File: config.mk
export PLATFORM = ihp-sg13g2
export DESIGN_NAME = voice_seq_tx
export DESIGN_NICKNAME = d
export VERILOG_FILES = /design/src/rtl/voice_seq_tx_pkg.sv /design/src/rtl/voice_seq_tx_ow_bit_tx.sv /design/src/rtl/voice_seq_tx.sv
export SDC_FILE = /design/constraint.sdc
export NUM_CORES = 1
export LEC_CHECK = 0
export BUFFER_PORTS_ARGS = -buffer_cell sg13g2_buf_4
export CORE_MARGIN = 35
export CORE_UTILIZATION = 48
export CTS_BUF_LIST = sg13g2_buf_4 sg13g2_buf_8
export DETAILED_ROUTE_END_ITERATION = 8
export PLACE_DENSITY_LB_ADDON = 0.1
export SKIP_LAST_GASP = 1
export SLEW_MARGIN = 20
export SYNTH_ARGS = -nofsm -noshare
export SYNTH_HDL_FRONTEND = slang
export SYNTH_SLANG_ARGS = --single-unit
File: constraint.sdc
create_clock -name clk -period 4.75 [get_ports clk]
set_clock_uncertainty 0.15 [all_clocks]
set_input_delay 0.2375 -clock clk [delete_from_list [all_inputs] [get_ports clk]]
set_output_delay 0.2375 -clock clk [all_outputs]
set_load 0.005 [all_outputs]
File: src/rtl/voice_seq_tx_pkg.sv
// Shared audio-path constants: the "None" voice code,
// sequencer state encoding and default 50 MHz timing.
package voice_seq_tx_pkg;

  localparam logic [4:0] NONE_CODE = 5'b01000;

  localparam int DEF_UNIT_CYC    = 10000;
  localparam int DEF_START_CYC   = 250000;
  localparam int DEF_ARM_CYC     = 1000;
  localparam int DEF_TIMEOUT_CYC = 100000000;

  localparam logic [2:0] S_IDLE      = 3'd0;
  localparam logic [2:0] S_SEL       = 3'd1;
  localparam logic [2:0] S_START_LO  = 3'd2;
  localparam logic [2:0] S_BIT_HI    = 3'd3;
  localparam logic [2:0] S_BIT_LO    = 3'd4;
  localparam logic [2:0] S_ARM       = 3'd5;
  localparam logic [2:0] S_WAIT_BUSY = 3'd6;
  localparam logic [2:0] S_FIN       = 3'd7;

  function automatic int max_int(input int a, input int b);
    return (a > b) ? a : b;
  endfunction

  // One counter width covers every phase and wait length.
  function automatic int cnt_w(input int start_cyc, input int unit_cyc,
                               input int arm_cyc, input int to_cyc);
    return $clog2(max_int(max_int(start_cyc, to_cyc),
                          max_int(3 * unit_cyc, arm_cyc)) + 1);
  endfunction

endpackage

File: src/rtl/voice_seq_tx_ow_bit_tx.sv
// One-wire byte transmitter: start-low condition, then
// eight LSB-first bits coded as 3:1 / 1:3 high:low units.
module ow_bit_tx
  import voice_seq_tx_pkg::*;
#(
  parameter int UNIT_CYC  = DEF_UNIT_CYC,
  parameter int START_CYC = DEF_START_CYC,
  parameter int CW        = 20
) (
  input  logic       clk,
  input  logic       rst,
  input  logic       go,
  input  logic [7:0] byte_in,
  output logic       voice_data,
  output logic       byte_done
);

  localparam logic [CW-1:0] START_LAST = CW'(START_CYC - 1);
  localparam logic [CW-1:0] SHORT_LAST = CW'(UNIT_CYC - 1);
  localparam logic [CW-1:0] LONG_LAST  = CW'(3 * UNIT_CYC - 1);

  logic [2:0]    phase_q, phase_d;
  logic [CW-1:0] cnt_q, cnt_d;
  logic [7:0]    sh_q, sh_d;
  logic [2:0]    nbit_q, nbit_d;
  logic          vd_q, vd_d;
  logic [CW-1:0] hi_last, lo_last;

  // Phase sequencing; the counter restarts at every phase edge.
  always_comb begin
    phase_d   = phase_q;
    cnt_d     = cnt_q;
    sh_d      = sh_q;
    nbit_d    = nbit_q;
    vd_d      = vd_q;
    byte_done = 1'b0;
    hi_last   = sh_q[0] ? LONG_LAST : SHORT_LAST;
    lo_last   = sh_q[0] ? SHORT_LAST : LONG_LAST;
    unique case (phase_q)
      S_IDLE: begin
        if (go) begin
          phase_d = S_START_LO;
          cnt_d   = '0;
          sh_d    = byte_in;
          nbit_d  = '0;
          vd_d    = 1'b0;
        end
      end
      S_START_LO: begin
        if (cnt_q == START_LAST) begin
          phase_d = S_BIT_HI;
          cnt_d   = '0;
          vd_d    = 1'b1;
        end else begin
          cnt_d = cnt_q + CW'(1);
        end
      end
      S_BIT_HI: begin
        if (cnt_q == hi_last) begin
          phase_d = S_BIT_LO;
          cnt_d   = '0;
          vd_d    = 1'b0;
        end else begin
          cnt_d = cnt_q + CW'(1);
        end
      end
      S_BIT_LO: begin
        if (cnt_q == lo_last) begin
          cnt_d = '0;
          vd_d  = 1'b1;
          if (nbit_q == 3'd7) begin
            phase_d   = S_IDLE;
            byte_done = 1'b1;
          end else begin
            phase_d = S_BIT_HI;
            sh_d    = {1'b0, sh_q[7:1]};
            nbit_d  = nbit_q + 3'd1;
          end
        end else begin
          cnt_d = cnt_q + CW'(1);
        end
      end
      default: begin
        phase_d = S_IDLE;
        vd_d    = 1'b1;
      end
    endcase
  end

  // Waveform state; the line idles high out of reset.
  always_ff @(posedge clk or posedge rst) begin
    if (rst) begin
      phase_q <= S_IDLE;
      cnt_q   <= '0;
      sh_q    <= '0;
      nbit_q  <= '0;
      vd_q    <= 1'b1;
    end else begin
      phase_q <= phase_d;
      cnt_q   <= cnt_d;
      sh_q    <= sh_d;
      nbit_q  <= nbit_d;
      vd_q    <= vd_d;
    end
  end

  assign voice_data = vd_q;

endmodule

File: src/rtl/voice_seq_tx.sv
// Announcement sequencer: sends up to four voice codes to
// the playback chip, pacing each on the chip's busy line.
module voice_seq_tx
  import voice_seq_tx_pkg::*;
#(
  parameter int         UNIT_CYC    = DEF_UNIT_CYC,
  parameter int         START_CYC   = DEF_START_CYC,
  parameter int         ARM_CYC     = DEF_ARM_CYC,
  parameter int         TIMEOUT_CYC = DEF_TIMEOUT_CYC,
  parameter logic [4:0] SKIP_CODE   = NONE_CODE
) (
  input  logic       clk,
  input  logic       rst,
  input  logic       start,
  input  logic [4:0] code0,
  input  logic [4:0] code1,
  input  logic [4:0] code2,
  input  logic [4:0] code3,
  output logic       ready,
  output logic       voice_data,
  input  logic       busy_n,
  output logic       done,
  output logic       timeout
);

  localparam int CW = cnt_w(START_CYC, UNIT_CYC, ARM_CYC, TIMEOUT_CYC);
  localparam logic [CW-1:0] ARM_LAST = CW'(ARM_CYC - 1);
  localparam logic [CW-1:0] TO_LAST  = CW'(TIMEOUT_CYC - 1);

  logic [2:0]      state_q, state_d;
  logic [2:0]      idx_q, idx_d;
  logic [3:0][4:0] codes_q, codes_d;
  logic [CW-1:0]   cnt_q, cnt_d;
  logic            timeout_q, timeout_d;
  logic            busy_m_q, busy_s_q;
  logic [4:0]      cur_code;
  logic            go;
  logic            byte_done;

  assign cur_code = codes_q[idx_q[1:0]];
  assign go = (state_q == S_SEL) && (idx_q != 3'd4) &&
              (cur_code != SKIP_CODE);

  ow_bit_tx #(
    .UNIT_CYC  (UNIT_CYC),
    .START_CYC (START_CYC),
    .CW        (CW)
  ) u_ow (
    .clk        (clk),
    .rst        (rst),
    .go         (go),
    .byte_in    ({3'b000, cur_code}),
    .voice_data (voice_data),
    .byte_done  (byte_done)
  );

  // Two-flop synchronizer for the chip's asynchronous busy line.
  always_ff @(posedge clk or posedge rst) begin
    if (rst) begin
      busy_m_q <= 1'b1;
      busy_s_q <= 1'b1;
    end else begin
      busy_m_q <= busy_n;
      busy_s_q <= busy_m_q;
    end
  end

  // Slot walk, post-frame arm delay and bounded busy wait.
  always_comb begin
    state_d   = state_q;
    idx_d     = idx_q;
    codes_d   = codes_q;
    cnt_d     = cnt_q;
    timeout_d = timeout_q;
    unique case (state_q)
      S_IDLE: begin
        if (start) begin
          codes_d   = {code3, code2, code1, code0};
          idx_d     = '0;
          timeout_d = 1'b0;
          state_d   = S_SEL;
        end
      end
      S_SEL: begin
        if (idx_q == 3'd4) begin
          state_d = S_FIN;
        end else if (cur_code == SKIP_CODE) begin
          idx_d = idx_q + 3'd1;
        end else begin
          state_d = S_START_LO;
        end
      end
      S_START_LO: begin
        if (byte_done) begin
          state_d = S_ARM;
          cnt_d   = '0;
        end
      end
      S_ARM: begin
        if (cnt_q == ARM_LAST) begin
          state_d = S_WAIT_BUSY;
          cnt_d   = '0;
        end else begin
          cnt_d = cnt_q + CW'(1);
        end
      end
      S_WAIT_BUSY: begin
        if (busy_s_q) begin
          idx_d   = idx_q + 3'd1;
          state_d = S_SEL;
        end else if (cnt_q == TO_LAST) begin
          timeout_d = 1'b1;
          idx_d     = idx_q + 3'd1;
          state_d   = S_SEL;
        end else begin
          cnt_d = cnt_q + CW'(1);
        end
      end
      S_FIN: begin
        state_d = S_IDLE;
      end
      default: begin
        state_d = S_IDLE;
      end
    endcase
  end

  // Sequencer state registers.
  always_ff @(posedge clk or posedge rst) begin
    if (rst) begin
      state_q   <= S_IDLE;
      idx_q     <= '0;
      codes_q   <= '0;
      cnt_q     <= '0;
      timeout_q <= 1'b0;
    end else begin
      state_q   <= state_d;
      idx_q     <= idx_d;
      codes_q   <= codes_d;
      cnt_q     <= cnt_d;
      timeout_q <= timeout_d;
    end
  end

  assign ready   = (state_q == S_IDLE);
  assign done    = (state_q == S_FIN);
  assign timeout = timeout_q;

endmodule
[Word-level counts from Yosys, hierarchy flattened]
Index checks and enable logic that the tools add are counted.
Operators by class
  $add $sub $neg: 4
  magnitude comparators: 1
  equality and inequality tests: 33
  muxes and demuxes: 54
  reductions and logical operators: 17
Operator list (number)
  27-bit 2-to-1 mux: 8
  27-bit case mux with 4 select lines: 1
  27-bit case mux with 3 select lines: 1
  3-bit 2-to-1 mux: 19
  27-bit by 1-bit adder with 27-bit output (second input constant): 2
  27-bit == test: 2
  15-bit 2-to-1 mux: 2
  27-bit by 10-bit == test with 1-bit output (second input constant): 1
  27-bit by 18-bit == test with 1-bit output (second input constant): 1
  27-bit == test (second input constant): 1
  8-bit 2-to-1 mux: 3
  3-bit == test (second input constant): 6
  2-bit != test (second input constant): 9
  8-bit case mux with 2 select lines: 1
  4-bit AND reduction: 4
  3-bit case mux with 5 select lines: 1
  3-bit case mux with 4 select lines: 1
  5-bit binary-select mux with 2-bit select: 1
  1-bit 2-to-1 mux: 10
  5-bit AND reduction: 2
  3-bit by 2-bit == test with 1-bit output (second input constant): 3
  3-bit != test (second input constant): 3
  3-bit case mux with 3 select lines: 1
  2-bit by 1-bit != test with 1-bit output (second input constant): 4
  other kinds (16): 22
Word-level totals
  register bits: 98
  input port bits: 24
  output and inout port bits: 4
  logic and storage cells: 124

[Depth between registers and ports, before layout]
Gate-level depths: netlist of the first run.
  depth after elaboration: 6
  depth in mapped cells: 10
  mapped depth without buffers: 7

[By module]
A second synthesis of the first run with hierarchy kept.
Second synthesis, totals
  cell total of the unflattened synthesis: 558
  area, all modules: 9871.9 um2
Modules (own cells, without submodules)
  voice_seq_tx: times used 1, cells an instance 298, area each 5526.5 um2, sequential area each 2743.4 um2
  ow_bit_tx: times used 1, cells an instance 260, area each 4345.4 um2, sequential area each 2057.5 um2

[Least setup slack after synthesis of the first run]
OpenSTA, ideal clock, no wires.
  path type: register to register
  start: reg u_ow.cnt_q[4]
  end: reg u_ow.cnt_q[24]
  library setup time: 119 ps
  data arrival time: 1437 ps
  required time: 4481 ps
  path slack: 3044 ps
  stages on the path, launching flop included: 10
  path buffers: 2
  clock period less this slack: 1706 ps
  cell sequence: dfrbpq_1 -> buf_8 -> and4_2 -> nand3_1 -> nor4_2 -> and4_1 -> buf_8 -> nand3_1 -> a21o_1 -> a21o_1
Between the ends
  longest elaborated chain between the ends: 3
  elaborated cells on any way between the ends: 8
  classes of those cells: add/sub (1); eq/ne (3); mux (4)
Ends and longest elaborated chain
  from (decl): RTL line voice_seq_tx_ow_bit_tx.sv:23  | logic [CW-1:0] cnt_q, cnt_d;
  from (signal assigned): RTL line voice_seq_tx_ow_bit_tx.sv:100  | cnt_q <= cnt_d;
  27-bit by 1-bit adder with 27-bit output, or another cell as far along: RTL line voice_seq_tx_ow_bit_tx.sv:55, voice_seq_tx_ow_bit_tx.sv:64, voice_seq_tx_ow_bit_tx.sv:80
  27-bit 2-to-1 mux (on tied branches): RTL line voice_seq_tx_ow_bit_tx.sv:68, voice_seq_tx_ow_bit_tx.sv:50, voice_seq_tx_ow_bit_tx.sv:59
  27-bit case mux with 4 select lines *: RTL line voice_seq_tx_ow_bit_tx.sv:39  | unique case (phase_q)
Mark *: on every way between the ends. The rest lies on a longest branch, timed or not.
A chain may end at the register's enable or synchronous reset.

[Worst setup path in the final report of the first run]
  start: reg idx_q[0]
  end: reg u_ow.cnt_q[17]
Between the ends
  longest elaborated chain between the ends: 6
  elaborated cells on any way between the ends: 8
  classes of those cells: eq/ne (3); mux (2); reduce/logical (3)
Ends and longest elaborated chain
  from (decl): RTL line voice_seq_tx.sv:31  | logic [2:0] idx_q, idx_d;
  from (signal assigned): RTL line voice_seq_tx.sv:138  | idx_q <= idx_d;
  5-bit binary-select mux with 2-bit select: RTL line voice_seq_tx.sv:40  | assign cur_code = codes_q[idx_q[1:0]];
  5-bit 2-to-1 mux (not written as such): RTL line voice_seq_tx.sv:40
  5-bit by 4-bit != test with 1-bit output: RTL line voice_seq_tx.sv:42  | (cur_code != SKIP_CODE);
  1-bit logical AND *: RTL line voice_seq_tx.sv:41  | assign go = (state_q == S_SEL) && (idx_q != 3'd4) &&
  2-bit != test (no line) *
  2-bit AND reduction (no line) *
Mark *: on every way between the ends. The rest lies on a longest branch, timed or not. The select of a mux whose other input is x is not followed.

==> results.txt, run 1 <==
----------------------------------------------------
[Placed design]
  Total instance count after detailed placement ... between 600 and 700
  Routability Congestion ... 0.499
  Port buffer count ... 27
  Detail Placement HPWL ... 13200 um

[STA]
  Max-fanout violation count ... 1
  Final hold vios ... 0
  Fmax achieved ... 0.469 GHz
  Final worst path period share ... 0.449
  Hold slack final ... 45.7 ps
  Worst Tran Pin Value ... ~380 ps
  Max-slew violations ... 0
  Aggregate negative setup slack ... 0 ps
  Setup repair after global routing missed its margin ... false
  Setup-failing EPs final ... 0
  Normalized max-slew margin ... 0.849
  Post-route minimum period ... ~2100 ps

[GRT]
  Number of antenna violations at the first check in global routing ... 0
  Maximum number of pins on one net before global-route repair ... 17
  Total Routing Usage GR ... 0.0512
  Remaining Overflow, GRT ... 0
  Global-route wire length before repair ... 27600 um
  Number of global-route vias before repair ... ~4400

[Drt]
  Routed WL per cell ... 26.8 um
  Number of design rule violations left after detail routing ... 0
  First-iteration detailed-routing DRC count ... 196
  Metal3 wire len ... 8560 um
  Detailed-routed wire length on Metal4 ... 161 um
  Aggregate routed wire length ... 17000 um
  Via density per instance ... 6.72
  Uppermost layer routed ... Metal5
  Iteration count of the initial detailed-routing pass ... 4
  Vias ... 4252
  Residual antenna-violating net count after detailed routing ... 0
  Routed Metal2 length ... 8220 um

[Synth]
  Post-synthesis average cell area ... 16.6 sq um
  Post-synthesis cell type with the largest combined area ... sg13g2_dfrbpq_1
  Number of storage elements in the synthesis netlist ... 95
  Post-synthesis instance total ... 590
  Number of warnings issued by yosys ... 1
  Cell types occupying the most area after synthesis ... sg13g2_dfrbpq_1 47%, sg13g2_mux2_1 4.6%, sg13g2_nor2_1 3.5%
  Most common cell in the netlist ... sg13g2_dfrbpq_1
  Fraction of synthesized area in multiplexers ... 0.0657
  Fraction of post-synthesis cell area in the top cell type by area ... 0.475
  Total nets after synthesis ... 614
  Netlist cell types ... 36
  Post-synthesis sequential area ratio ... 0.475
  Cell area after technology mapping ... 0.00980 sq mm
  Commonest cells post-synth ... 95 x sg13g2_dfrbpq_1, 47 x sg13g2_nor2_1, 39 x sg13g2_nand2_1, 36 x sg13g2_o21ai_1, 35 x sg13g2_a21oi_1
  Largest family of logic cells by synthesized area ... simple AND/OR/NAND/NOR gates
  Simple-Gate Fraction of Synth Area ... 0.256
  Complex-gate fraction of the synthesized area ... 0.118
  Ys flop type ... sg13g2_dfrbpq_1
  Synthesized-area fraction occupied by xor and xnor cells ... 0.0267

[Pwr]
  Reported leakage power ... roughly 640 nW
  PwrDens ... roughly 220 mW/mm^2
  Worst voltage drop across the vdd grid ... 2120 uV

[Clocking]
  Sinks on the clock net ... 95
  Root buf cell ... sg13g2_buf_8
  TritonCTS clock tree ... done
  Clock buffers created by TritonCTS ... 17
  Deepest clock path buffer count ... 2
  Post-CTS repair timing setup buffer count ... 0
  CTS H-tree depth ... 4
  Post-cts repair resize count ... 0
  Clock-pin slew on the worst setup and hold paths ... 30 ps
  Worst-skew pair later-pin latency ... 230 ps

[Worst setup path]
  Most frequent CP cell ... sg13g2_buf_1
  Worst Setup Start Kind ... register
  Critical Path Source ... idx_q[0]
  List of cells traversed by the critical path ... buf_1, mux4_1, nand2b_1, nor4_2, o21ai_1, buf_1, nand4_1, xor2_1, nor2_1
  Critical Path Fanout Max ... 8
  Worst Path Class, Setup ... register to register
  Depth of the most critical reg-to-reg path ... 9
  Worst R2R Setup Slack ... 2620 ps
  Critical Path Max Stage Delay ... 310 ps
  Required time of the critical path ... 4710 ps
  Crit path to ... u_ow.cnt_q[17]
  Worst R2R End ... u_ow.cnt_q[17]
  Start of the worst register-to-register path ... idx_q[0]
  Cell type of the slowest stage on the worst timing path ... sg13g2_mux4_1
  Data arrival, critical path ... 2090 ps
  Endpoint type of the worst setup path ... register

[Final layout]
  Synthesis-to-finish area growth ... 6.76%
  Number of diodes added for antenna fixing ... 0
  Filler cell count in the final layout ... 1122
  Seq. cell area ... 0.00465 sq mm
  Number of nets in the finished design ... 658
  Share of layout cells above drive strength 1 ... 0.0853
  Utilization after layout ... 0.525
  Layout Cells excl Fill ... 633
  Total area of multi-input combinational cells ... 0.00457 sq mm

[Floorplanning]
  Ports ... 28
  Row count ... 37
  Height of the die ... 213 um
  Number of well taps ... 0
  Starting density of the core ... 0.492
  Area of the die ... 0.0453 sq mm
  X dimension of the die ... 213 um
  Area of the core region ... roughly 0.020 sq mm

[Job]
  Number of max-cap violations ... 0

[Outcome]
  Violated checks ... fanout limit
  Status ... finished, violations left

[Worst hold path]
  Path class of the lowest-slack min-delay path ... input port to register
  Hold path cells ... 2

----------------------------------------------------
## kinds of logic after synthesis
logic type                count (synthesis)
AOI/OAI and AO/OA                       111
xor gates and xnor gates                 18
muxes                                    30
buffers and inverters                    69
DFF                                      95
and+or+nand+nor                         267
## report_power, final
group	total, mW	switching, mW	internal [mW]
clock network	0.454	0.193	0.261
logic	0.447	0.218	0.229
registers	1.38	0.0763	1.31
total	2.29	0.487	1.80
## worst min-delay path by stage
stage	startpoint	end	slack (ps)
5_1_grt	code1[4]	codes_q[9]	20
4_1_cts	code2[3]	codes_q[13]	30
2_1_floorplan	busy_m_q	busy_s_q	30
3_3_place_gp	busy_m_q	busy_s_q	30
6_report	code0[0]	codes_q[0]	50
3_5_place_dp	busy_m_q	busy_s_q	40
## cell usage in the layout, fill, tap and decap left out, types with 2 or more instances in the layout
| master | instances |
|---|---|
| sg13g2_a21o_1 | 24 |
| sg13g2_a21oi_1 | 35 |
| sg13g2_a221oi_1 | 7 |
| sg13g2_a22oi_1 | 8 |
| sg13g2_and2_1 | 22 |
| sg13g2_and3_1 | 6 |
| sg13g2_and4_1 | 8 |
| sg13g2_buf_1 | 36 |
| sg13g2_buf_4 | 27 |
| sg13g2_buf_8 | 17 |
| sg13g2_dfrbpq_1 | 95 |
| sg13g2_inv_1 | 31 |
| sg13g2_mux2_1 | 25 |
| sg13g2_mux4_1 | 5 |
| sg13g2_nand2_1 | 39 |
| sg13g2_nand2b_1 | 13 |
| sg13g2_nand3_1 | 26 |
| sg13g2_nand3b_1 | 9 |
| sg13g2_nand4_1 | 22 |
| sg13g2_nor2_1 | 47 |
| sg13g2_nor2_2 | 3 |
| sg13g2_nor2b_1 | 14 |
| sg13g2_nor3_1 | 27 |
| sg13g2_nor3_2 | 2 |
| sg13g2_nor4_1 | 12 |
| sg13g2_nor4_2 | 2 |
| sg13g2_o21ai_1 | 36 |
| sg13g2_or2_1 | 6 |
| sg13g2_or3_1 | 5 |
| sg13g2_or4_1 | 2 |
| sg13g2_xnor2_1 | 6 |
| sg13g2_xor2_1 | 12 |
## registers in the layout (all words and copies together), names as in the netlist
register,flops
busy_m_q,1
busy_s_q,1
cnt_q,27
codes_q,20
idx_q,3
state_q,3
timeout,1
u_ow.cnt_q,27
u_ow.nbit_q,3
u_ow.phase_q,3
u_ow.sh_q,5
u_ow.voice_data,1
## per-stage QoR
stage | total power [mW] | instance area, sq um | setup WS, ps
2_1_floorplan | 1.76 | 9800 | 2520
3_5_place_dp | 1.84 | 10000 | 2610
6_report | 2.29 | 10500 | 2620
4_1_cts | 2.30 | 10500 | 2600
3_3_place_gp | 1.83 | 10000 | 2650
5_1_grt | 2.38 | 10500 | 2440
## cell type report
class / instances / area share
clock buffer: 17 / 0.0383
clock inverter: 1 / 0.000520
inverter: 30 / 0.0156
multi-input combinational: 426 / 0.437
sequential: 95 / 0.445
timing repair buffer: 64 / 0.0640
## repair_timing
action	CTS	global route
hold endpoints to repair	1	0
setup endpoints to repair	0	0
hold buffers	1	0
## critical path: cells and delay by family (launching register included)
kind,cells,cell delay (ps)
DFF,1,240
xor gates and xnor gates,1,120
AOI/OAI and AO/OA,1,250
and+or+nand+nor,4,480
muxes,1,310
buffers and inverters,2,470
## per-layer routing
layer	global-route usage	vias to the layer above
Metal3	0.0939	51
Metal2	0.112	1947
Metal1	-	2244
Metal5	0	-
Metal4	0	10
No activity file was read; power rests on OpenSTA's default activity.
==> inputs of run 2 (changes only) <==
Clock period 4.75 ns to 1.88 ns, I/O delays scaled along.
==> run 2 against run 1 <==
  * The flow still finishes with violations (fanout limit)
  * Combinational power rose to 2.8 times the previous value
  * First-iteration DRC count rose by 28%
  * Final area rose by 8.1%
  * Total power rose to 2.6 times the previous value
  * Maximum frequency rose by 21%
  * Hold slack improved by 12 ps
  * Critical path depth fell by 2
  * Critical endpoint is now u_ow.cnt_q[24]
==> results.txt, run 2 (same netlist as run 1, synthesis figures left out) <==
----------------------------------------------------
[Drt]
  Iteration count of the initial detailed-routing pass ... 4
  Vias ... 4589
  First-iteration detailed-routing DRC count ... 250
  Residual antenna-violating net count after detailed routing ... 0
  Aggregate routed wire length ... 18000 um
  Number of design rule violations left after detail routing ... 0
  Routed WL per cell ... roughly 25 um
  Via density per instance ... 6.47

[GRT]
  Maximum number of pins on one net before global-route repair ... 17
  Total Routing Usage GR ... 0.0529
  Global-route wire length before repair ... 28600 um
  Remaining Overflow, GRT ... 0
  Number of antenna violations at the first check in global routing ... 0
  Number of global-route vias before repair ... 4715

[STA]
  Max-fanout violation count ... 1
  Setup-failing EPs final ... 0
  Minimum setup slack in the final design ... between 100 and 150 ps
  Hold slack final ... 57.5 ps
  Post-route minimum period ... approximately 1800 ps
  Worst Tran Pin Value ... 325 ps
  Max-slew violations ... 0
  Final worst path period share ... 0.940
  Final hold vios ... 0
  Normalized max-slew margin ... 0.870
  Fmax achieved ... 0.566 GHz

[Pwr]
  Switching part of the total power ... 0.214
  Reported leakage power ... 603 nW
  Portion of total power attributed to combinational logic ... 0.215
  Net switching power figure ... between 1 and 1.5 mW
  Flop pwr share ... 0.591
  Internal power of the cells ... between 4 and 5 mW
  Worst voltage drop across the vdd grid ... 19000 uV
  PwrDens ... between 500 and 600 mW/mm^2
  Proportion of power drawn by the clock network ... 0.194

[Clocking]
  Worst-skew pair later-pin latency ... approximately 230 ps
  Root buf cell ... sg13g2_buf_8
  Clock-pin slew on the worst setup and hold paths ... 30 ps
  Clock buffers created by TritonCTS ... 17
  TritonCTS clock tree ... done
  Deepest clock path buffer count ... 2
  CTS H-tree depth ... 4
  Sinks on the clock net ... 95

[Final layout]
  Number of nets in the finished design ... 734
  Synthesis-to-finish area growth ... 15.4%
  Most common cell after layout, fill and taps aside ... sg13g2_dfrbpq_1
  Share of layout cells above drive strength 1 ... 0.103
  Utilization after layout ... 0.567
  Final Instance Area ... 0.0113 sq mm
  Top library cells by usage in the layout, fill and taps aside ... 95 x sg13g2_dfrbpq_1, 77 x sg13g2_buf_1, 47 x sg13g2_nor2_1, 39 x sg13g2_nand2_1, 36 x sg13g2_o21ai_1
  Seq. cell area ... roughly 0.0047 sq mm
  Leading registers by flop count ... cnt_q: 27 flops, u_ow.cnt_q: 27 flops, codes_q: 20 flops
  Layout Cells excl Fill ... 709
  Total area of multi-input combinational cells ... 0.00461 sq mm
  Number of diodes added for antenna fixing ... 0
  Filler cell count in the final layout ... 1075

[Outcome]
  Violated checks ... fanout limit
  Status ... finished, violations left

[Worst hold path]
  Path class of the lowest-slack min-delay path ... register to register
  Hold path cells ... 0

[Placed design]
  Port buffer count ... 27
  Total instance count after detailed placement ... around 660
  Routability Congestion ... 0.506
  Standard cell area after detailed placement ... 0.0104 sq mm
  Place WS ... roughly 4.1 ps
  Detail Placement HPWL ... 13900 um

[Floorplanning]
  Height of the die ... roughly 210 um
  X dimension of the die ... 213 um
  Area of the die ... 0.0453 sq mm
  Area of the core region ... 0.0199 sq mm
  Ports ... 28
  Number of well taps ... 0
  Starting density of the core ... 0.492
  Row count ... 37

[Worst setup path]
  Required time of the critical path ... ~1900 ps
  CP delay by family, top ... simple AND/OR/NAND/NOR gates
  Data arrival, critical path ... about 1700 ps
  Crit. path cell count ... 7
  Critical Path Fanout Max ... 8
  Worst Path Class, Setup ... register to register
  Worst Path Buf+Inv ... 0
  Worst Setup Start Kind ... register
  Depth of the most critical reg-to-reg path ... 7
  List of cells traversed by the critical path ... and4_2, nand3_1, nor4_2, and4_1, nand3_1, a21o_1, a21o_1
  Critical Path Max Stage Delay ... 260 ps
  Cell type of the slowest stage on the worst timing path ... sg13g2_dfrbpq_1
  Endpoint type of the worst setup path ... register

[Job]
  Number of max-cap violations ... 0

----------------------------------------------------
run 2: cell types whose count changed in the layout (fill, tap and decap cells not counted):
cell	previous run	this run
sg13g2_nor4_1	12	9
sg13g2_buf_8	17	18
sg13g2_inv_2	0	1
sg13g2_buf_2	0	9
sg13g2_inv_1	31	30
sg13g2_buf_1	36	77
sg13g2_dlygate4sd3_1	1	22
sg13g2_nor3_1	27	26
sg13g2_nor3_2	2	3
sg13g2_nor4_2	2	5
sg13g2_buf_4	27	31
run 2: area by class of cell:
type                    count  area share
clock inverters             1    0.000481
inverters                  30      0.0146
repair buffers            140       0.130
clock buffers              17      0.0355
flip-flops and latches     95       0.412
multi-input cells         426       0.408
run 2: final timing paths:
path	start	endpoint	slack (ps)
worst max register to register	u_ow.cnt_q[5]	u_ow.cnt_q[24]	110
worst max-delay path	u_ow.cnt_q[5]	u_ow.cnt_q[24]	110
worst min register to register	busy_m_q	busy_s_q	60
worst min-delay path	busy_m_q	busy_s_q	60
max in group asynchronous	rst	u_ow.sh_q[4]	680
min in group asynchronous	rst	codes_q[2]	340
run 2: what timing repair did:
action	CTS	global route
gates resized for setup	1	3
endpoints found under the setup margin	3	43
setup buffers	0	13
endpoints found under the hold margin	23	0
pin swaps	0	8
hold buffers	22	0
run 2: per-layer routing:
| metal | up-vias | global-route usage | routed length (um) |
|---|---|---|---|
| Metal1 | 2395 | - | - |
| Metal2 | 2101 | 0.117 | 8520 |
| Metal3 | 91 | 0.0964 | 8930 |
| Metal4 | 2 | 0 | 527 |
| Metal5 | - | 0 | 11 |
run 2: through the flow:
step	power (mW)	setup TNS, ps
global route	6.17	-1.43
floorplan	4.44	0
finish	5.90	0
global placement	4.73	-184
CTS	5.93	0
detailed placement	4.75	0
run 2: power groups by stage:
stage	clock network (mW)	registers, mW	logic, mW
4_1_cts	1.18	3.50	1.26
6_report	1.14	3.49	1.27
5_1_grt	1.25	3.53	1.39
2_1_floorplan	0	3.43	1.02
3_5_place_dp	0	3.52	1.22
3_3_place_gp	0	3.53	1.20
==> inputs of run 3 (changes only) <==
==> constraint.sdc (replaced) <==
create_clock -name clk -period 1.88 [get_ports clk]
set_clock_uncertainty 0.15 [all_clocks]
set_input_delay 0.188 -clock clk [delete_from_list [all_inputs] [get_ports clk]]
set_output_delay 0.188 -clock clk [all_outputs]
set_load 0.005 [all_outputs]
==> run 3 against run 2 <==
  * The flow still finishes with violations (fanout limit)
  * Non-clock buffer count rose by 2
  * Wire length increased by 0.91%
  * Maximum frequency grew 0.76%
  * Via count shrank 0.76%
  * Die area unchanged
  * Critical endpoint is now cnt_q[24]
  * Largest cell class unchanged
==> results.txt, run 3 (same netlist as run 1, synthesis figures left out) <==
----------------------------------------------------
[Drt]
  First-iteration detailed-routing DRC count ... 275
  Residual antenna-violating net count after detailed routing ... 0
  Vias ... 4554
  Iteration count of the initial detailed-routing pass ... 4
  Via density per instance ... approximately 6.4
  Number of design rule violations left after detail routing ... 0
  Aggregate routed wire length ... 18200 um
  Routed WL per cell ... 25.5 um

[Worst setup path]
  Critical Path Fanout Max ... 6
  Crit path to ... cnt_q[24]
  Worst R2R Setup Slack ... roughly 130 ps
  Worst Path Class, Setup ... register to register
  Data arrival, critical path ... around 1700 ps
  Worst R2R End ... cnt_q[24]
  Required time of the critical path ... 1830 ps
  Start of the worst register-to-register path ... u_ow.cnt_q[12]
  Worst Setup Start Kind ... register
  Critical Path Source ... u_ow.cnt_q[12]
  Endpoint type of the worst setup path ... register
  Depth of the most critical reg-to-reg path ... 8

[Final layout]
  Number of diodes added for antenna fixing ... 0
  Filler cell count in the final layout ... approximately 1100
  Utilization after layout ... 0.567
  Leading registers by flop count ... cnt_q: 27 flops, u_ow.cnt_q: 27 flops, codes_q: 20 flops
  Final Instance Area ... roughly 0.011 sq mm
  Share of layout cells above drive strength 1 ... 0.0999
  Synthesis-to-finish area growth ... 15.3%
  Number of nets in the finished design ... 736
  Most common cell after layout, fill and taps aside ... sg13g2_dfrbpq_1
  Top library cells by usage in the layout, fill and taps aside ... 95 x sg13g2_dfrbpq_1, 82 x sg13g2_buf_1, 47 x sg13g2_nor2_1, 39 x sg13g2_nand2_1, 36 x sg13g2_o21ai_1

[GRT]
  Remaining Overflow, GRT ... 0
  Global-route wire length before repair ... 28700 um
  Maximum number of pins on one net before global-route repair ... 17
  Number of antenna violations at the first check in global routing ... 0
  Number of global-route vias before repair ... 4681
  Total Routing Usage GR ... 0.0534

[STA]
  Normalized max-slew margin ... 0.872
  Hold slack final ... 51.1 ps
  Setup-failing EPs final ... 0
  Aggregate negative setup slack ... 0 ps
  Final hold vios ... 0
  Post-route minimum period ... 1750 ps
  Setup repair after global routing missed its margin ... true
  Max-slew violations ... 0
  Fmax achieved ... between 0.5 and 0.6 GHz
  Max-fanout violation count ... 1
  Worst Tran Pin Value ... 320 ps
  Final worst path period share ... 0.933

[Pwr]
  Worst voltage drop across the vdd grid ... around 9900 uV
  Design Power ... between 5 and 6 mW
  Reported leakage power ... 600 nW
  PwrDens ... 524 mW/mm^2

[Clocking]
  Sinks on the clock net ... 95
  CTS H-tree depth ... 4
  TritonCTS clock tree ... done
  Root buf cell ... sg13g2_buf_8
  Worst-skew pair later-pin latency ... 230 ps
  Deepest clock path buffer count ... 2
  Clock-pin slew on the worst setup and hold paths ... 30 ps
  Clock buffers created by TritonCTS ... 17

[Worst hold path]
  Launch point of the worst hold path ... busy_m_q
  Path class of the lowest-slack min-delay path ... register to register

[Floorplanning]
  X dimension of the die ... 213 um
  Number of well taps ... 0
  Starting density of the core ... 0.492
  Area of the core region ... 0.0199 sq mm
  Ports ... 28
  Row count ... 37
  Height of the die ... 213 um
  Area of the die ... ~0.045 sq mm

[Outcome]
  Status ... finished, violations left
  Violated checks ... fanout limit

[Job]
  Number of max-cap violations ... 0

[Placed design]
  Detail Placement HPWL ... 14100 um
  Port buffer count ... 27
  Routability Congestion ... 0.510
  Standard cell area after detailed placement ... 0.0104 sq mm

----------------------------------------------------
## run 3: changes by cell type in the layout (fill, tap and decap cells not counted)
cell,before,now
sg13g2_buf_1,77,82
sg13g2_a21o_2,0,1
sg13g2_nor3_2,3,2
sg13g2_a21o_1,24,23
sg13g2_nor3_1,26,27
sg13g2_buf_2,9,7
sg13g2_dlygate4sd3_1,22,21
## run 3: worst min-delay path by stage
stage	cells after the start	to
2_1_floorplan	0	busy_s_q
3_5_place_dp	0	busy_s_q
4_1_cts	0	busy_s_q
3_3_place_gp	0	busy_s_q
5_1_grt	2	u_ow.cnt_q[25]
6_report	0	busy_s_q
## run 3: what timing repair did
item                                    CTS  global route
pin swaps                                 1             7
hold buffers                             21             0
setup buffers                             0            13
endpoints found under the setup margin    3            47
hold endpoints to repair                 21             0
gates resized for setup                   0             8
gates cloned                              0             0
## run 3: report_power, final
part	internal (mW)	switching [mW]
sequential	3.30	0.183
clock	0.660	0.504
combinational	0.671	0.607
total	4.64	1.29
## run 3: cell type report
cell class                 instances  area [sq um]  share of cell area
clock buffer                      17           401              0.0355
multi-input combinational        426          4600               0.407
inverter                          30           165              0.0146
sequential                        95          4650               0.412
timing repair buffer             142          1480               0.130
clock inverter                     1          5.44            0.000481
## run 3: layer usage
metal / part of all wire / GRT usage / wire length [um] / vias to the layer above
Metal3: 0.50 / 0.0975 / 9110 / 84
Metal5: 0 / 0 / 0 / -
Metal2: 0.48 / 0.118 / 8690 / 2067
Metal1: - / - / - / 2403
Metal4: 0.020 / 0 / 355 / 0
## run 3: per-stage QoR
step,std cells,worst slack (ps)
detailed placement,659,3.86
finish,711,126
global route,711,0.386
global placement,659,38.0
CTS,698,0.848
floorplan,590,174
## run 3: critical path: stages (launching register included)
cell and delay [ps]:
sg13g2_dfrbpq_1 230, sg13g2_nor2b_1 160, sg13g2_nand4_1 210, sg13g2_a21oi_1 160
sg13g2_a21o_2 170, sg13g2_buf_1 130, sg13g2_nand3_1 180, sg13g2_o21ai_1 140
sg13g2_a21oi_1 90
